[src/rtl/cmult_pipe.sv]
// cmult_pipe: 3-stage signed complex multiplier (q = a*b or a*conj(b)) using the 3-multiplier
// form, arithmetic right shift by SHIFT, then saturation to OW bits. Define CMULT_ROUND_EN for round-half-up.
module cmult_pipe #(
  parameter int W     = 16,
  parameter int OW    = 32,
  parameter int SHIFT = 0,
  parameter int TAG_W = 4
) (
  input  logic             clk,
  input  logic             rst_n,
  input  logic             in_valid,
  output logic             in_ready,
  input  logic             conj,
  input  logic [W-1:0]     ar,
  input  logic [W-1:0]     ai,
  input  logic [W-1:0]     br,
  input  logic [W-1:0]     bi,
  input  logic [TAG_W-1:0] in_tag,
  output logic             out_valid,
  input  logic             out_ready,
  output logic [OW-1:0]    qr,
  output logic [OW-1:0]    qi,
  output logic [TAG_W-1:0] out_tag,
  output logic             sat,
  output logic             sat_sticky,
  input  logic             clr
);
  localparam int P1 = W + 1;
  localparam int PM = 2*W + 2;
  localparam int PE = 2*W + 3;
  localparam logic signed [PE-1:0] ONE  = PE'(1);
  localparam logic signed [PE-1:0] MAXV = (ONE <<< (OW-1)) - ONE;
  localparam logic signed [PE-1:0] MINV = -(ONE <<< (OW-1));
`ifdef CMULT_ROUND_EN
  localparam int RSH = (SHIFT > 0) ? SHIFT - 1 : 0;
  localparam logic signed [PE-1:0] RND = (SHIFT > 0) ? (ONE <<< RSH) : '0;
`endif

  logic en;
  logic v1, v2;
  logic [TAG_W-1:0] tag1, tag2;
  logic signed [P1-1:0] ar1, br1, bie1, s1, s2, s3;
  logic signed [PM-1:0] m1, m2, m3;

  logic signed [P1-1:0] ar_x, ai_x, br_x, bie_x;
  logic signed [PE-1:0] re_f, im_f, re_s, im_s;
  logic [OW-1:0] qr_n, qi_n;
  logic re_clip, im_clip;

  assign en       = ~out_valid | out_ready;
  assign in_ready = en;

  // One extra bit so negating the most negative bi stays exact.
  always_comb begin
    ar_x  = P1'($signed(ar));
    ai_x  = P1'($signed(ai));
    br_x  = P1'($signed(br));
    bie_x = conj ? -P1'($signed(bi)) : P1'($signed(bi));
  end

  always_comb begin
    re_f = PE'(m1) - PE'(m2);
    im_f = PE'(m1) + PE'(m3);
`ifdef CMULT_ROUND_EN
    re_f = re_f + RND;
    im_f = im_f + RND;
`endif
    re_s    = re_f >>> SHIFT;
    im_s    = im_f >>> SHIFT;
    re_clip = (re_s > MAXV) || (re_s < MINV);
    im_clip = (im_s > MAXV) || (im_s < MINV);
    if (re_s > MAXV)      qr_n = MAXV[OW-1:0];
    else if (re_s < MINV) qr_n = MINV[OW-1:0];
    else                  qr_n = re_s[OW-1:0];
    if (im_s > MAXV)      qi_n = MAXV[OW-1:0];
    else if (im_s < MINV) qi_n = MINV[OW-1:0];
    else                  qi_n = im_s[OW-1:0];
  end

  always_ff @(posedge clk) begin
    if (en) begin
      tag1 <= in_tag;
      ar1  <= ar_x;
      br1  <= br_x;
      bie1 <= bie_x;
      s1   <= br_x + bie_x;
      s2   <= ar_x + ai_x;
      s3   <= ai_x - ar_x;
      tag2 <= tag1;
      m1   <= PM'(ar1) * PM'(s1);
      m2   <= PM'(bie1) * PM'(s2);
      m3   <= PM'(br1) * PM'(s3);
    end
  end

  always_ff @(posedge clk) begin
    if (!rst_n) begin
      v1         <= 1'b0;
      v2         <= 1'b0;
      out_valid  <= 1'b0;
      qr         <= '0;
      qi         <= '0;
      out_tag    <= '0;
      sat        <= 1'b0;
      sat_sticky <= 1'b0;
    end else begin
      if (en) begin
        v1        <= in_valid;
        v2        <= v1;
        out_valid <= v2;
        qr        <= qr_n;
        qi        <= qi_n;
        out_tag   <= tag2;
        sat       <= v2 & (re_clip | im_clip);
      end
      if (en && v2 && (re_clip || im_clip)) sat_sticky <= 1'b1;
      else if (clr)                         sat_sticky <= 1'b0;
    end
  end
endmodule
[config.mk]
export PLATFORM = asap7
export DESIGN_NAME = cmult_pipe
export DESIGN_NICKNAME = d
export VERILOG_FILES = /design/src/rtl/cmult_pipe.sv
export SDC_FILE = /design/constraint.sdc
export NUM_CORES = 2
export LEC_CHECK = 0
export BUFFER_PORTS_ARGS = -buffer_cell BUFx2_ASAP7_75t_R
export CAP_MARGIN = 20
export CORE_ASPECT_RATIO = 0.9
export CORE_MARGIN = 2
export CORE_UTILIZATION = 65
export CORNER = TC
export CTS_CLUSTER_DIAMETER = 50
export DETAILED_ROUTE_END_ITERATION = 6
export PLACE_DENSITY = 0.95
export SYNTH_ARGS = -nofsm -noshare
export SYNTH_HDL_FRONTEND = slang
export SYNTH_SLANG_ARGS = --single-unit
[constraint.sdc]
# times in ps, capacitances in fF
create_clock -name clk -period 2700 [get_ports clk]
set_input_delay 540 -clock clk [delete_from_list [all_inputs] [get_ports clk]]
set_output_delay 540 -clock clk [all_outputs]
set_load 1 [all_outputs]
# Word-level counts from Yosys, hierarchy flattened
# Index checks and enable logic that the tools add are counted.
# classes
add_sub_neg,6
n_mul,3
n_bitwise,4
order_cmp,4
n_mux,7
reduce_logical,6
# op_table
operator,count
$mux 32,4
$gt 35x32->1 const B,2
$lt 35x32->1 const B,2
$mul 16x17->33,2
$sub 33x34->35,1
$add 33x33->34,1
$mul 17x17->34,1
$add 16x16->17,1
$add 16x17->17,1
$mux 17,1
$neg 16->17,1
$sub 16x16->17,1
$logic_or 1x1->1,3
$logic_and 1x1->1,2
$mux 1,2
$or 1x1->1,2
$reduce_bool 2->1,1
$and 1x1->1,1
$not 1->1,1
# word_totals
word_cells,49
out_inout_bits,72
ff_bits,281

# Longest topological paths before layout
# logic_depth
word_depth,6
mapped_depth,31
mapped_depth_nobuf,29

# Least setup slack after synthesis
# No wires, ideal clock.
# synth_timing
path_kind,input-to-output
from,input out_ready
to,output in_ready
t_required_ps,2160.0
t_arrival_ps,689.0
cell_stages,5
setup_slack_ps,1471.0
cell_sequence,NOR2x1 INVx1 BUFx2 BUFx2 BUFx2
# synth_between
elab_chain_cells,1
# synth_lines
element,line_no,rtl
start: declaration,20,"input logic out_ready,"
$or 1x1->1,50,assign en = ~out_valid | out_ready;
end: declaration,12,"output logic in_ready,"
# Every way passes these cells.

# Worst setup path in the final report
# Same ends and word-level chain as after synthesis.

==> results.cfg <==
[clocking]
cts_root_buf = BUFx8
cts_sinks = 280
holdBufCountCts = 0
cts_buffers = 17
cts_resized = 0
cts.path.max_buffers = 3
cts_tree = built
clkLatencyLatePin_ps = 93
clk_pin_slew_ps = 17
htreeDepth = 1
cts_setup_buffers = 0

[timing]
finClkSkew_ps = 10.4
min_period_ps = 1185
fmaxAchievable_ghz = 0.844
tns_ps = 0
maxSlewHeadroom_pct = 4.01
setup_viol = 0
tightest_slew_ps = 307
fin_crit_sh_pct = 43.9
hold_viol = 0
finalMaxSlewViolations = 0
grt_setup_unrepaired = false

[global_route]
track_usage_pct = 13.7
grt_pass1_vias = 46200
grt_max_degree = 111
gr-total-overflow = 0
grt_pass1_wl_um = 24100

[worst_setup_path]
cp.buffers_inverters = 3
critPathMaxFanout = 8
cp-endpoint = in_ready
worstSetupPathType = in2out
startpoint_type = primary input
cp_common_cell = BUFx2
reg2reg_slack_ps = 1558
required_ps = 2160
cp-end-kind = output port
cp_num_cells = 4
critPathArrivalTime_ps = 645
cpPeakStageDelay_ps = 29
r2r_end = m1[30]
reg2reg_from = s1[4]
critPathLaunch = out_ready
crit_family = buffers and inverters
ff2ff_path_depth = 27
crit_path_cell_trace = BUFx2, NOR2x1, INVx4, BUFx2
cp_slowest_cell = BUFx2

[route]
drt_drc_violations_left = 0
vias_per_cell = 7.68
via_count = 48300
drtPass1Iterations = 5
antenna_left = 0
wl_per_cell_um = 2.43
wirelength_um = 15300
drtIter0Drc = 1380

[yosys]
syn_area_um2 = 687
yosysWarnings = 1
ys_seq_area_share_pct = 11.9
syn_area_per_cell_um2 = 0.113
ys_types = 45
ys_seq_elements = 280
synth-async-reset-ratio_pct = 0
syn_inst = 6098
synth.net_count = 6945
synthFlopType = DFFHQNx1

[run]
max_cap_violations = 0

[placed_design]
gp_congestion = 0.621
hpwl_um = 12600
io_buffers = 145

[cells_and_area]
seqCellArea_um2 = 81.7
drive_gt1_share_pct = 31.1
syn_to_final_growth_pct = 1.07
final_nets = 6837
fin_util_pct = 66.5
multi_input_area_um2 = 519
fillCellCount = 4082
antenna_cells = 0

[die]
initial_core_util_pct = 65.8
core_um2 = 1040
die_x_um = 38.3
die_area_um2 = 1330
die_h_um = 34.8
rows = 113
ios = 146

[hold_path]
hold_path_class = reg2reg

[outcome]
status = finished clean
worst min path at each step:
stage | startpoint | to | slack (ps) | cells past startpoint
2_1_floorplan | tag1[0] | tag2[0] | 53 | 1
3_3_place_gp | tag1[1] | tag2[1] | 54 | 1
3_5_place_dp | tag1[0] | tag2[0] | 56 | 1
4_1_cts | tag1[2] | tag2[2] | 56 | 1
5_1_grt | tag1[2] | tag2[2] | 56 | 1
6_report | tag1[2] | tag2[2] | 55 | 1
cells in the mapped netlist (5+ instances only):
cell type	n	area share, %
FAx1	773	23
OA211x2	81	1.4
AND3x1	46	0.59
AO32x1	7	0.12
AND2x2	223	2.8
OAI21x1	32	0.54
AO22x1	10	0.19
OA22x2	9	0.19
OA31x2	18	0.57
AO21x1	246	3.1
NAND2x1	182	2.3
OR4x1	24	0.36
AOI211x1	5	0.13
XNOR2x2	407	9.5
NOR2x1	929	12
BUFx2	317	3.4
XOR2x2	227	5.3
OA21x2	230	3.4
OR3x1	94	1.2
OR5x1	5	0.085
DFFHQNx1	280	12
AOI21x1	43	0.73
OR2x2	204	2.6
INVx1	1416	9.0
AO221x1	13	0.28
MAJx2	229	4.4
AND4x1	12	0.18
registers in the layout, indices dropped and copies added (netlist names):
| register | flops |
|---|---|
| m2 | 34 |
| m1 | 33 |
| m3 | 33 |
| qi | 32 |
| qr | 32 |
| bie1 | 17 |
| s1 | 17 |
| s2 | 17 |
| ar1 | 16 |
| br1 | 16 |
| s3 | 16 |
| out_tag | 4 |
| tag1 | 4 |
| tag2 | 4 |
| out_valid | 1 |
| sat | 1 |
| sat_sticky | 1 |
| v1 | 1 |
| v2 | 1 |
cells by family after synthesis:
family / share of synthesized area, %
buf+inv: 12.5
simple gates: 22.3
fa+ha+maj: 27.4
compound gates: 11.1
xor+xnor: 14.9
flops: 11.9
metrics by stage:
stage	area, µm²	std cells	hold WS [ps]	setup slack (ps)
5_1_grt	694	6284	55.8	1509
3_5_place_dp	686	6254	55.8	1459
2_1_floorplan	687	6098	53.4	1471
3_3_place_gp	686	6254	54.0	1461
6_report	694	6284	55.2	1515
4_1_cts	694	6284	55.6	1512
routing by layer:
layer	routed length, µm	global-route usage (%)	vias to the layer above	share of wire, %
M1	-	-	16200	-
M2	4190	29.5	26800	27
M3	7800	28.9	4796	51
M4	2720	5.25	440	18
M5	544	2.76	30	3.6
M6	31	0.0997	0	0.20
M7	0	0	-	0
area by class of cell:
cell class / count / share of cell area (%)
Clock inverter: 5 / 0.0735
Sequential cell: 280 / 11.8
Multi-Input combinational cell: 4079 / 74.8
Inverter: 1417 / 8.94
Timing Repair Buffer: 195 / 2.17
Clock buffer: 25 / 1.04
Tap cell: 283 / 1.19
cells in the final DEF (no fill, tap or decap), types with 3 or more instances in the layout:
master    synthesis  routed
BUFx16f           0      14
XNOR2x1           3       3
AOI211x1          5       5
NAND3x1           3       3
NAND2x1         182     182
AOI221x1          3       3
AO21x1          246     246
FAx1            773     773
AOI21x1          43      43
OA31x2           18      18
OR2x2           204     204
BUFx10            0       4
AND2x2          223     223
AND5x1            3       3
OAI21x1          32      32
AO221x1          13      13
AND3x1           46      46
AND4x1           12      12
XNOR2x2         407     407
OR4x1            24      24
OA21x2          230     230
OA22x2            9       9
BUFx2           317     146
DFFHQNx1        280     279
OA211x2          81      81
INVx1          1416    1415
OR3x1            94      94
BUFx8             0       3
OR5x1             5       5
BUFx24            0       3
BUFx3             2      48
AO32x1            7       7
XOR2x2          227     227
MAJx2           229     229
NOR2x1          929     929
OAI22x1           3       3
AO211x2           3       3
AO22x1           10      10
Power is left out: the tool's default activity adds up to more than one toggle a clock period on the data nets, which glitch-free logic cannot reach.
